--- src/rtl/systolic_pe_pkg.sv ---
// -----------------------------------------------------------------------------
// systolic_pe_pkg
// Shared accelerator constants for the systolic-array processing element.
//   DATA_W   : default operand width (feature / weight)
//   PSUM_W   : derived partial-sum width (2*DATA_W)
//   PSUM_RST : value every PE register takes on reset (all bits)
// -----------------------------------------------------------------------------
package systolic_pe_pkg;

    localparam int DATA_W = 8;
    localparam int PSUM_W = 2 * DATA_W;

    localparam logic PSUM_RST = 1'b0;

endpackage : systolic_pe_pkg

--- src/rtl/systolic_pe_if.sv ---
// -----------------------------------------------------------------------------
// systolic_pe_if
// Per-PE signal bundle between the array controller / neighbours and one PE.
//   Sclr       : base select, 1 = restart from C, 0 = accumulate onto own P
//   compute_SA : compute enable, 0 = hold
//   F, W       : feature and stationary weight operands (N bits)
//   C          : upstream partial sum (2N bits)
//   Next_F     : registered feature for the right neighbour (N bits)
//   P          : registered partial sum (2N bits)
// Modports: master = array side, slave = the PE.
// -----------------------------------------------------------------------------
interface systolic_pe_if
    import systolic_pe_pkg::*;
#(
    parameter int N = DATA_W
) ();

    logic             Sclr;
    logic             compute_SA;
    logic [N-1:0]     F;
    logic [N-1:0]     W;
    logic [2*N-1:0]   C;
    logic [N-1:0]     Next_F;
    logic [2*N-1:0]   P;

    modport master (
        output Sclr,
        output compute_SA,
        output F,
        output W,
        output C,
        input  Next_F,
        input  P
    );

    modport slave (
        input  Sclr,
        input  compute_SA,
        input  F,
        input  W,
        input  C,
        output Next_F,
        output P
    );

endinterface : systolic_pe_if

--- src/rtl/systolic_pe_mac.sv ---
// -----------------------------------------------------------------------------
// systolic_pe_mac
// Combinational unsigned multiply-add: o_sum = i_base + i_f * i_w, modulo 2^(2N).
// Kept separate so the multiplier can be mapped to a DSP or swapped later.
//   i_f, i_w : N-bit unsigned operands
//   i_base   : 2N-bit accumulation base
//   o_sum    : 2N-bit wrapped result
// -----------------------------------------------------------------------------
module systolic_pe_mac
    import systolic_pe_pkg::*;
#(
    parameter int N = DATA_W
) (
    input  logic [N-1:0]   i_f,
    input  logic [N-1:0]   i_w,
    input  logic [2*N-1:0] i_base,
    output logic [2*N-1:0] o_sum
);

    localparam int PW = 2 * N;

    logic [PW-1:0] w_prod;

    // Full-width product: an NxN unsigned multiply never exceeds 2N bits.
    assign w_prod = PW'(i_f) * PW'(i_w);
    assign o_sum  = i_base + w_prod;

endmodule : systolic_pe_mac

--- src/rtl/systolic_pe.sv ---
// -----------------------------------------------------------------------------
// systolic_pe
// One weight-stationary systolic-array processing element. Each enabled cycle
// it registers P <= base + F*W (base = C when Sclr, else own P) and forwards F
// to the right neighbour on Next_F with one cycle of delay.
//   Clk   : system clock, rising edge
//   Rst_n : synchronous active-low reset, priority over everything
//   pe    : systolic_pe_if slave (Sclr, compute_SA, F, W, C -> Next_F, P)
// -----------------------------------------------------------------------------
module systolic_pe
    import systolic_pe_pkg::*;
#(
    parameter int N = DATA_W
) (
    input  logic        Clk,
    input  logic        Rst_n,
    systolic_pe_if.slave pe
);

    localparam int PW = 2 * N;

    logic [N-1:0]  r_next_f;
    logic [PW-1:0] r_p;
    logic [PW-1:0] w_base;
    logic [PW-1:0] w_sum;

    // Base select is combinational so a Sclr toggle acts on the edge it is sampled.
    assign w_base = pe.Sclr ? pe.C : r_p;

    systolic_pe_mac #(
        .N (N)
    ) u_mac (
        .i_f    (pe.F),
        .i_w    (pe.W),
        .i_base (w_base),
        .o_sum  (w_sum)
    );

    always_ff @(posedge Clk) begin
        if (!Rst_n) begin
            r_next_f <= {N{PSUM_RST}};
            r_p      <= {PW{PSUM_RST}};
        end else if (pe.compute_SA) begin
            r_next_f <= pe.F;
            r_p      <= w_sum;
        end
    end

    assign pe.Next_F = r_next_f;
    assign pe.P      = r_p;

endmodule : systolic_pe

--- src/flat_wrapper.sv ---
// flat-port wrapper written by rule: the top's interface ports become plain ports
module systolic_pe_flat import systolic_pe_pkg::*;
#(
    parameter int N = DATA_W
)
  (Clk, Rst_n, pe_Sclr, pe_compute_SA, pe_F, pe_W, pe_C, pe_Next_F, pe_P);
  systolic_pe_if #(.N(N)) pe_i ();
  input  logic Clk;
  input  logic Rst_n;
  input wire logic [$bits(pe_i.Sclr)-1:0] pe_Sclr;
  input wire logic [$bits(pe_i.compute_SA)-1:0] pe_compute_SA;
  input wire logic [$bits(pe_i.F)-1:0] pe_F;
  input wire logic [$bits(pe_i.W)-1:0] pe_W;
  input wire logic [$bits(pe_i.C)-1:0] pe_C;
  output wire logic [$bits(pe_i.Next_F)-1:0] pe_Next_F;
  output wire logic [$bits(pe_i.P)-1:0] pe_P;
  assign pe_i.Sclr = pe_Sclr;
  assign pe_i.compute_SA = pe_compute_SA;
  assign pe_i.F = pe_F;
  assign pe_i.W = pe_W;
  assign pe_i.C = pe_C;
  assign pe_Next_F = pe_i.Next_F;
  assign pe_P = pe_i.P;
  systolic_pe #(.N(N)) u_core (.Clk(Clk), .Rst_n(Rst_n), .pe(pe_i));
endmodule
--- config.mk ---
export PLATFORM = asap7
export DESIGN_NAME = systolic_pe_flat
export DESIGN_NICKNAME = d
export VERILOG_FILES = /design/src/rtl/systolic_pe_pkg.sv /design/src/rtl/systolic_pe_if.sv /design/src/rtl/systolic_pe_mac.sv /design/src/rtl/systolic_pe.sv /design/src/flat_wrapper.sv
export SDC_FILE = /design/constraint.sdc
export NUM_CORES = 1
export LEC_CHECK = 0
export BUFFER_PORTS_ARGS = -buffer_cell BUFx2_ASAP7_75t_R
export CORE_MARGIN = 0.5
export CORE_UTILIZATION = 50
export CORNER = BC
export DETAILED_ROUTE_END_ITERATION = 12
export PLACE_DENSITY = 0.72
export SETUP_SLACK_MARGIN = 15.0
export SYNTH_ARGS = -nofsm -noshare
export SYNTH_HDL_FRONTEND = slang
export SYNTH_HIERARCHICAL = 1
export SYNTH_MINIMUM_KEEP_SIZE = 0
export SYNTH_SLANG_ARGS = --single-unit
export TNS_END_PERCENT = 100
--- constraint.sdc ---
# times in ps, capacitances in fF
create_clock -name Clk -period 1435 [get_ports Clk]
set_clock_uncertainty 10 [all_clocks]
set_input_delay 143.5 -clock Clk [delete_from_list [all_inputs] [get_ports Clk]]
set_output_delay 143.5 -clock Clk [all_outputs]
set_load 2 [all_outputs]
Word level (Yosys, flattened, before mapping)

Cells that the tools add are included.

Flip-flop bits (word level): 24
Bits in latches: 0
RAM bits: 0
ROM bits: 0
Output and inout bits: 24
Word-level logic and storage cells: 5
Memories kept: 0

$add $sub $neg: 1
Multiply operators: 1
Divide/modulo/power cells: 0
$lt $le $gt $ge: 0
Eq/ne operators: 0
Shifts and indexed selects: 0
Mux-type cells: 1
Bitwise operators: 0
Reductions and logical operators: 0

Operators with widths:

| kind           | number |
|---|---|
| $add 16x16->16 | 1 |
| $mul 8x8->16   | 1 |
| $mux 16        | 1 |

Logic depth before layout (Yosys ltp)

Gate-level depths: netlist of run 1.

Depth in word-level cells: 2
Mapped depth: 27
Depth with buffers taken out: 26

Hierarchy

Netlist of run 1, hierarchy kept.

Modules (own cells, without submodules):

| module          | instances | cells each | area each (µm²) | sequential area each (µm²) |
|---|---|---|---|---|
| systolic_pe_mac | 1         | 327        | 37.121          | 0.000 |
| systolic_pe     | 1         | 162        | 18.721          | 6.998 |

Worst setup path after synthesis of run 1

OpenSTA, ideal clock, no wires.

Path type: input-to-reg
Start: input port pe_Sclr
End: register u_core.r_p[15] (netlist: u_core/pe.P[15])
Arrival time: 660.9 ps
Data required time: 1410.0 ps
Slack: 749.1 ps
Stages: 27
Path through: BUFx3 NOR2x1 AO21x1 INVx1 FAx1 INVx1 FAx1 XNOR2x1 XNOR2x1 XNOR2x1 INVx1 FAx1 INVx1 FAx1 INVx1 FAx1 MAJx2 OA221x2 OA22x2 MAJx2 MAJx2 OA21x2 OR3x1 OA21x2 XNOR2x2 AND2x2 OA21x2

Cells in the longest elaborated chain, start to end: 2

Ends and longest elaborated chain:

| what                   | line                  | RTL |
|---|---|---|
| start: declaration     | flat_wrapper.sv:10    | `input wire logic [$bits(pe_i.Sclr)-1:0] pe_Sclr;` |
| $mux 16                | systolic_pe.sv:28     | `assign w_base = pe.Sclr ? pe.C : r_p;` |
| via u_core.w_base[4]   | systolic_pe.sv:24     | `logic [PW-1:0] w_base;` |
| $add 16x16->16         | systolic_pe_mac.sv:26 | `assign o_sum = i_base + w_prod;` |
| via u_core.w_sum[15]   | systolic_pe.sv:25     | `logic [PW-1:0] w_sum;` |
| end signal: assignment | systolic_pe.sv:42     | `r_p <= {PW{PSUM_RST}};` |
| end signal: assignment | systolic_pe.sv:45     | `r_p <= w_sum;` |
| end: declaration       | systolic_pe.sv:23     | `logic [PW-1:0] r_p;` |

The timed path passes the listed nets, and every way through them passes these cells.
A chain may end at the register's enable or synchronous reset.

Worst setup path after layout of run 1

Same ends and word-level chain as after synthesis.

==> impl_metrics.csv, run 1 <==
group,metric,value,unit
clocking,cts.reportedPaths.clkPinSlew,27,ps
detailed_routing,final_antenna_net_count,0,
timing,final-setup-viol-count,0,
logic_synthesis,syn-cell-area,55.8,µm²
logic_synthesis,async_flop_share,0,%
pwr,clockPowerShare,3.0,%
timing,timing.hold.ws,40.1,ps
timing,tns,0,ps
setup_path,start_kind,"input port",
pwr,vdd_ir_drop_max,2.03,mV
run_status,outcome,"completed",
setup_path,crit_buf_inv,6,
detailed_routing,wl_per_cell,1.53,µm
setup_path,critPathMaxStageDelay,50,ps
global_route,grt_usage,8.80,%
timing,rsz0062_at_grt,"no",
clocking,postCtsSetupBuffers,0,
cells_and_area,layout-drive-gt1-share,46.5,%
place,dp.cells,596,
pwr,p_int,198,µW
setup_path,arrival,726,ps
detailed_routing,viasPerCell,5.98,
setup_path,slowest_stage,"FAx1",
detailed_routing,drc_errors,0,
cells_and_area,final_common_cell,"INVx1",
place,finalWeightedCongestion,0.554,
timing,finalCritPeriodShare,49.4,%
pwr,pwr-share-comb,84.6,%
detailed_routing,drt_iter0_drc,114,
run,timing.max_cap.violations,0,
setup_path,required,1453,ps
clocking,clock-sinks,24,
pwr,p_sw_share,41.0,%
cells_and_area,antenna_cells,0,
cells_and_area,nets,607,
logic_synthesis,seq_area_frac_synth,12.5,%
timing,maxSlewViolCount,0,
logic_synthesis,yosysWarningCount,34,
global_route,use_m2,22.9,%
cells_and_area,final_cell_count_no_fill,599,
timing,finalHoldViolations,0,
timing,max_slew.worst_pin.slew,150,ps
detailed_routing,firstDrtPassIters,4,
logic_synthesis,synth_flop_cell,"DFFHQNx1",
pwr,fin_total_pwr,335,µW
clocking,cts_buffers,3,
timing,fin_crit,708,ps
logic_synthesis,ys_seq_elements,24,
floorplanning,die-width,11.6,µm
detailed_routing,routed_wl,918,µm
place,place_area,59.5,µm²
floorplanning,io_pins,60,
global_route,grt_remaining_overflow,0,
global_route,grt_pass1_vias,3607,
global_route,grt_pass1_wl,1580,µm
timing,slew_headroom,53.0,%
floorplanning,fp-row-count,38,
floorplanning,start_util,52.0,%
setup_path,crit_type,"in -> reg",
clocking,cts_max_level,1,
setup_path,end_kind,"flop",
clocking,cts_max_path_buffers,2,
clocking,clock_latency,35,ps
setup_path,worstPathMaxFanout,32,
global_route,grt_util_m4,0.952,%
cells_and_area,nFillCells,569,
pwr,power.switching,137,µW
pwr,seqPwrFrac,12.4,%
detailed_routing,vias,3584,
cells_and_area,fin_area,59.7,µm²
global_route,grt.busiest_layer,"M2",
pwr,p_leak,42.3,nW
cells_and_area,final_cell_mix,"INVx1, AND2x2, BUFx2, NOR2x1, FAx1",
logic_synthesis,syn_inst,489,
logic_synthesis,syn_nets,571,
logic_synthesis,synth_area_per_cell,0.114,µm²
place,dp_hpwl,788,µm
floorplanning,die_h,11.6,µm
setup_path,cp_top_family,"adder cells",
pwr,cellPowerDensity,5610,nW/µm²
clocking,cts_resized,0,
logic_synthesis,ys_types,36,
floorplanning,die_area,134,µm²
cells_and_area,multi_input_area,42.1,µm²
cells_and_area,syn_to_final_growth,7.00,%
min_path,hold_class,"reg -> reg",
timing,max_freq,1410,MHz
clocking,holdBufCountCts,0,
cells_and_area,ff_latch_area,7.00,µm²
global_route,grt_max_degree,49,
global_route,grtUsagem3,17.3,%
place,io_buffer_count,59,
floorplanning,coreArea,107,µm²
clocking,cts_root_buf,"BUFx2",
clocking,cts_tree,"done",
flip-flops by register name, summed over array words and instances (netlist names):
name,cells
u_core/pe.Next_F,8
u_core/pe.P,16
worst reg2reg max path, stage by stage (launching register included):
cell      delay (ps)
DFFHQNx1          50
NOR2x1            13
AO21x1            19
INVx1             11
FAx1              36
INVx1             12
FAx1              50
XNOR2x1           25
XNOR2x1           24
XNOR2x1           25
INVx1             16
FAx1              17
INVx1             13
FAx1              15
INVx1             13
FAx1              21
MAJx2             30
OA221x2           24
OA22x2            22
MAJx2             21
MAJx2             23
OA21x2            15
OR3x1             19
OA21x2            13
XNOR2x2           20
AND2x2            14
OA21x2            16
power groups by stage:
| stage | sequential (mW) | combinational [mW] | clock [mW] |
|---|---|---|---|
| 2_1_floorplan | 0.0420 | 0.265 | 0 |
| 3_3_place_gp | 0.0427 | 0.282 | 0 |
| 3_5_place_dp | 0.0427 | 0.284 | 0 |
| 4_1_cts | 0.0417 | 0.284 | 0.0102 |
| 5_1_grt | 0.0422 | 0.296 | 0.0109 |
| 6_report | 0.0417 | 0.283 | 0.00993 |
routing by layer:
layer  wire length (µm)  up-vias
M6                    0        0
M2                  379     1936
M5                   21        0
M1                    -     1445
M4                   74       31
M7                    0        -
M3                  443      172
cells in the mapped netlist, types with 11 or more instances:
master	number	area share [%]
BUFx2	18	2.3
XOR2x2	14	4.0
NAND2x1	18	2.8
DFFHQNx1	24	13
FAx1	46	17
MAJx2	11	2.6
AO21x1	19	3.0
INVx1	89	7.0
NOR2x1	49	7.7
AND2x2	76	12
XNOR2x2	34	9.8
OA21x2	29	5.3
through the flow:
| stage | worst slack [ps] | util [%] |
|---|---|---|
| global placement | 691 | 55.4 |
| detailed placement | 684 | 55.4 |
| CTS | 727 | 55.6 |
| finish | 727 | 55.6 |
| floorplan | 749 | - |
| global route | 706 | 55.6 |
path summary, 6_finish.rpt:
kind	start	slack, ps	cells after the start	end
max	pe_Sclr	727	27	u_core/pe.P[15]
min	u_core/pe.Next_F[3]	40	2	u_core/pe.Next_F[3]
max reg2reg	u_core/pe.P[4]	842	26	u_core/pe.P[15]
min reg2reg	u_core/pe.Next_F[3]	40	2	u_core/pe.Next_F[3]
kinds of logic (layout without fill, tap and decap cells):
kind of cell	count (synthesis)	count (layout)	synth area share, %
XOR/XNOR	53	53	15.4
AO/OA/AOI/OAI	69	69	13.5
flip-flops	24	24	12.5
adder cells (fa/ha/maj)	57	57	19.4
buffers and inverters	117	151	12.0
AND/OR/NAND/NOR	169	169	27.2
final cells by class:
cell class | count | share of cell area, %
multi-input combinational | 348 | 70.5
sequential | 24 | 11.7
timing repair buffer | 59 | 7.20
inverter | 89 | 6.52
tap | 76 | 3.71
clock buffer | 3 | 0.366
(Power assumes the default switching activity.)
==> run 2, diff against run 1 <==
- clock period: 1435 -> 719 ps (I/O delays scaled with it)
==> impl_metrics.csv, run 2 (synthesis results as in run 1) <==
group,metric,value,unit
run_status,outcome,"completed",
clocking,clock-sinks,24,
global_route,grt_max_degree,49,
place,dp_hpwl,820,µm
pwr,vdd_ir_drop_max,4.25,mV
cells_and_area,nets,609,
timing,finalCritPeriodShare,83.7,%
clocking,cts_max_path_buffers,2,
detailed_routing,dr_wl_m3,485,µm
global_route,grt_remaining_overflow,0,
place,io_buffer_count,59,
setup_path,crit_type,"in -> reg",
clocking,cts.reportedPaths.clkPinSlew,29,ps
timing,finalHoldViolations,0,
place,finalWeightedCongestion,0.564,
floorplanning,io_pins,60,
detailed_routing,routed_wl,966,µm
cells_and_area,fin_util,55.9,%
clocking,clock_latency,37,ps
cells_and_area,top_register,"u_core/pe.P",
setup_path,critPathMaxStageDelay,51,ps
detailed_routing,wl_per_cell,1.60,µm
cells_and_area,largest_reg_flops,16,
timing,tns,0,ps
setup_path,required,738,ps
detailed_routing,wl_m4,67,µm
cells_and_area,antenna_cells,0,
floorplanning,die_h,11.6,µm
cells_and_area,final_cell_count_no_fill,602,
timing,fin_crit,602,ps
clocking,cts_buffers,3,
cells_and_area,layout-drive-gt1-share,46.8,%
floorplanning,start_util,52.0,%
min_path,hold_depth,2,
setup_path,worstPathMaxFanout,12,
cells_and_area,final_cell_mix,"INVx1, AND2x2, BUFx2, NOR2x1, FAx1",
timing,max_freq,1660,MHz
timing,slew_headroom,54.0,%
timing,maxSlewViolCount,0,
detailed_routing,wl_m2,390,µm
detailed_routing,drt_iter0_drc,60,
pwr,fin_total_pwr,680,µW
floorplanning,die_area,134,µm²
detailed_routing,vias,3694,
cells_and_area,syn_to_final_growth,7.52,%
detailed_routing,final_antenna_net_count,0,
cells_and_area,nFillCells,600,
cells_and_area,final_common_cell,"INVx1",
timing,final-setup-viol-count,0,
pwr,p_leak,42.5,nW
detailed_routing,viasPerCell,6.14,
setup_path,r2r_cells,26,
global_route,grt_pass1_wl,1660,µm
floorplanning,coreArea,107,µm²
setup_path,arrival,621,ps
global_route,grt_usage,9.35,%
timing,rsz0062_at_grt,"no",
setup_path,slowest_stage,"FAx1",
clocking,holdBufCountCts,0,
pwr,cellPowerDensity,11300,nW/µm²
min_path,hold_class,"reg -> reg",
run,timing.max_cap.violations,0,
floorplanning,fp-row-count,38,
floorplanning,die-width,11.6,µm
clocking,cts_max_level,1,
detailed_routing,drc_errors,0,
place,dp.cells,598,
clocking,cts_resized,0,
setup_path,cp.depth,27,
setup_path,start_kind,"input port",
timing,max_slew.worst_pin.slew,147,ps
detailed_routing,firstDrtPassIters,3,
setup_path,cp_top_family,"adder cells",
clocking,cts_root_buf,"BUFx2",
clocking,postCtsSetupBuffers,0,
setup_path,end_kind,"flop",
global_route,grt_pass1_vias,3679,
setup_path,crit_buf_inv,6,
clocking,cts_tree,"done",
run 2: changes by cell type in the layout (fill, tap and decap cells not counted):
cell    previous run  this run
BUFx3              0         2
BUFx4f             0         1
run 2: worst paths after layout:
check                                         start             endpoint  slack, ps
worst min register to register  u_core/pe.Next_F[7]  u_core/pe.Next_F[7]         40
worst min-delay path            u_core/pe.Next_F[7]  u_core/pe.Next_F[7]         40
worst max-delay path                        pe_Sclr      u_core/pe.P[15]        117
worst max register to register       u_core/pe.P[4]      u_core/pe.P[15]        127
run 2: stage by stage:
stage | instance area, µm² | setup slack [ps] | hold WS [ps]
after floorplan | 55.8 | 105 | 37.9
after global placement | 59.7 | 82.7 | 39.0
after detailed placement | 59.7 | 73.5 | 38.8
after CTS | 60.0 | 118 | 40.3
after global routing | 60.0 | 94.5 | 41.5
final | 60.0 | 117 | 40.0
run 2: worst reg2reg max path, stage by stage, from the launching register on:
cell and delay [ps]:
DFFHQNx1 50, NOR2x1 13, AO21x1 17, INVx1 10, FAx1 35, INVx1 12
FAx1 51, XNOR2x1 26, XNOR2x1 25, XNOR2x1 25, INVx1 16, FAx1 17
INVx1 13, FAx1 14, INVx1 13, FAx1 22, MAJx2 30, OA221x2 23
OA22x2 22, MAJx2 22, MAJx2 24, OA21x2 15, OR3x1 19, OA21x2 13
XNOR2x2 20, AND2x2 14, OA21x2 16
run 2: area by class of cell:
type | instances | area [µm²] | area share, %
Tap cell | 76 | 2.22 | 3.69
Timing Repair Buffer | 61 | 4.48 | 7.46
Multi-Input combinational cell | 348 | 42.1 | 70.2
Sequential cell | 24 | 7.00 | 11.7
Clock buffer | 4 | 0.335 | 0.559
Inverter | 89 | 3.89 | 6.48
run 2: where the power goes:
group	internal [mW]	leakage (nW)	switching [mW]
clock network	0.00906	0.217	0.0158
registers	0.0709	3.89	0.0121
logic	0.321	38.4	0.251
run 2: routing by layer:
layer | vias up | GRT usage (%) | share of wire (%)
M7 | - | 0 | 0
M6 | 0 | 0 | 0
M5 | 0 | 2.03 | 2.4
M4 | 30 | 1.25 | 6.9
M3 | 179 | 19.4 | 50
M2 | 2038 | 22.7 | 40
M1 | 1447 | - | -
==> run 3, diff against run 2 <==
- ABC_AREA: unset -> 1
- PLACE_DENSITY: 0.72 -> 0.75
- clock period: 719 -> 505 ps (I/O delays scaled with it)
==> impl_metrics.csv, run 3 <==
group,metric,value,unit
run_status,outcome,"completed",
setup_path,r2r_setup_slack,35,ps
logic_synthesis,async_flop_share,0,%
timing,timing.hold.ws,19.8,ps
cells_and_area,layout-drive-gt1-share,40.5,%
place,dp_hpwl,911,µm
detailed_routing,viasPerCell,6.05,
logic_synthesis,synth_area_per_cell,0.117,µm²
logic_synthesis,seq_area_frac_synth,11.8,%
detailed_routing,routed_wl,1050,µm
timing,max_slew.worst_pin.slew,139,ps
timing,slew_headroom,56.6,%
setup_path,slowest_stage,"DFFHQNx1",
cells_and_area,fin_area,65.1,µm²
place,finalWeightedCongestion,0.577,
cells_and_area,top_register,"u_core/pe.P",
setup_path,cp_cell_sequence,"OAI21x1 -> INVx1 -> FAx1 -> INVx1 -> FAx1 -> INVx1 -> BUFx3 -> AOI21x1 -> OAI21x1 -> NAND2x2 -> FAx1 -> INVx1 -> FAx1 -> INVx1 -> FAx1 -> INVx1 -> AO21x1 -> AND2x2 -> OA22x2 -> NAND2x1 -> AO21x1 -> XNOR2x2 -> NOR2x2 -> NOR2x2",
setup_path,r2r_cells,24,
logic_synthesis,ys_types,32,
detailed_routing,wl_per_cell,1.62,µm
clocking,postCtsSetupBuffers,0,
cells_and_area,nets,648,
setup_path,r2r_end,"u_core/pe.P[13]",
timing,finalHoldViolations,0,
logic_synthesis,synth.most_common_cell,"INVx1",
detailed_routing,vias,3902,
timing,maxSlewViolCount,0,
pwr,vdd_ir_drop_max,7.34,mV
pwr,power.switching,506,µW
global_route,grt_usage,9.84,%
pwr,fin_total_pwr,1.02,mW
timing,finalCritPeriodShare,93.0,%
logic_synthesis,netlist_top_cells_count,"INVx1, OAI21x1, NAND2x1",
min_path,min_to,"u_core/pe.Next_F[7]",
logic_synthesis,syn-cell-area,59.5,µm²
min_path,hold_depth,3,
timing,fin_crit,470,ps
setup_path,arrival,493,ps
clocking,clock_latency,42,ps
floorplanning,coreArea,117,µm²
setup_path,required,529,ps
global_route,grt_max_degree,26,
setup_path,cp_common_cell,"INVx1",
floorplanning,die_h,11.9,µm
detailed_routing,drt_iter0_drc,81,
global_route,grt_remaining_overflow,0,
clocking,cts_max_path_buffers,2,
setup_path,critPathMaxStageDelay,45,ps
timing,rsz0062_at_grt,"no",
min_path,hold_class,"in -> reg",
timing,max_freq,2130,MHz
setup_path,worstPathMaxFanout,3,
timing,final-setup-viol-count,0,
floorplanning,die-width,11.9,µm
logic_synthesis,synth_flop_cell,"DFFHQNx1",
pwr,seqPwrFrac,10.9,%
floorplanning,fp-row-count,40,
logic_synthesis,ys_seq_elements,24,
pwr,p_sw_share,49.5,%
cells_and_area,syn_to_final_growth,9.44,%
floorplanning,start_util,50.7,%
logic_synthesis,syn_nets,590,
pwr,cellPowerDensity,15700,nW/µm²
clocking,cts_root_buf,"BUFx4",
clocking,holdBufCountCts,0,
min_path,hold_start,"pe_F[7]",
cells_and_area,antenna_cells,0,
clocking,cts_tree,"done",
logic_synthesis,syn_inst,508,
detailed_routing,firstDrtPassIters,3,
detailed_routing,drc_errors,0,
run,timing.max_cap.violations,0,
clocking,cts.reportedPaths.clkPinSlew,21,ps
setup_path,crit_type,"reg -> reg",
clocking,clock-sinks,24,
setup_path,rr_startpoint,"u_core/pe.P[4]",
clocking,cts_buffers,3,
global_route,grt_pass1_vias,4052,
floorplanning,io_pins,60,
place,io_buffer_count,59,
detailed_routing,final_antenna_net_count,0,
logic_synthesis,synth_top_cell_by_area,"FAx1",
pwr,p_leak,43.7,nW
logic_synthesis,synth_top_cells_by_area,"FAx1, DFFHQNx1, OAI21x1, NOR2x2, INVx1",
pwr,p_int,517,µW
logic_synthesis,yosysWarningCount,34,
cells_and_area,final_common_cell,"INVx1",
place,place_area,64.7,µm²
setup_path,end_kind,"flop",
pwr,clockPowerShare,4.0,%
cells_and_area,largest_reg_flops,16,
setup_path,start_kind,"flop",
global_route,grt_pass1_wl,1790,µm
cells_and_area,final_cell_mix,"INVx1, BUFx2, OAI21x1, NAND2x1",
clocking,cts_max_level,1,
logic_synthesis,synth_top_cell_area_share,15.8,%
pwr,pwr-share-comb,85.1,%
floorplanning,die_area,142,µm²
==> run 3: layer usage <==
metal | wire [µm] | vias to the layer above | track usage (%) | share of wire (%)
M4 | 67 | 43 | 2.20 | 6.4
M7 | 0 | - | 0 | 0
M5 | 35 | 0 | 1.70 | 3.3
M1 | - | 1506 | - | -
M3 | 563 | 153 | 21.6 | 54
M6 | 0 | 0 | 0 | 0
M2 | 380 | 2200 | 21.9 | 36
==> run 3: kinds of logic after synthesis <==
group           count (synthesis)  share of synthesized area, %
xor+xnor                       44                          11.9
simple gates                  181                          31.5
buf+inv                       135                          13.8
flops                          24                          11.8
fa+ha+maj                      47                          16.0
compound gates                 77                          15.0
==> run 3: area by class of cell <==
cell class / count / area [µm²]
clock inverters: 1 / 0.0729
flip-flops and latches: 24 / 7.00
inverters: 108 / 4.87
clock buffers: 3 / 0.306
multi-input cells: 349 / 44.3
well taps: 80 / 2.33
fillers: 634 / 52.1
repair buffers: 80 / 6.20
==> run 3: metrics by stage <==
stage	TNS, ps	instances	setup slack, ps	util (%)
after floorplan	-25.0	508	-15.4	-
after global placement	-0.983	641	-0.983	55.2
after detailed placement	-13.1	641	-9.20	55.2
after CTS	0	645	35.1	55.5
after global routing	0	645	16.5	55.5
final	0	645	35.4	55.5
==> run 3: timing repair <==
action,4_1_cts,5_1_grt
resized for setup,0,0
endpoints found under the hold margin,0,0
endpoints found under the setup margin,0,1
==> run 3: worst max-delay path by stage <==
stage                              start         endpoint
after floorplan                  pe_Sclr  u_core/pe.P[13]
after global placement           pe_Sclr  u_core/pe.P[13]
after detailed placement         pe_Sclr  u_core/pe.P[13]
after CTS                 u_core/pe.P[4]  u_core/pe.P[13]
after global routing      u_core/pe.P[4]  u_core/pe.P[13]
final                     u_core/pe.P[4]  u_core/pe.P[13]
==> run 3: power by group through the flow <==
stage	logic (mW)	clock network (mW)	registers, mW
floorplan	0.780	0	0.113
global placement	0.860	0	0.114
detailed placement	0.868	0	0.115
CTS	0.871	0.0412	0.112
global route	0.904	0.0443	0.113
finish	0.871	0.0408	0.112
==> run 3: worst max-delay path: cells and delay by family (launching register included) <==
| family | cells | cell delay (ps) |
|---|---|---|
| fa+ha+maj | 5 | 138 |
| compound gates | 6 | 94 |
| buf+inv | 7 | 93 |
| simple gates | 5 | 55 |
| flops | 1 | 45 |
| xor+xnor | 1 | 23 |
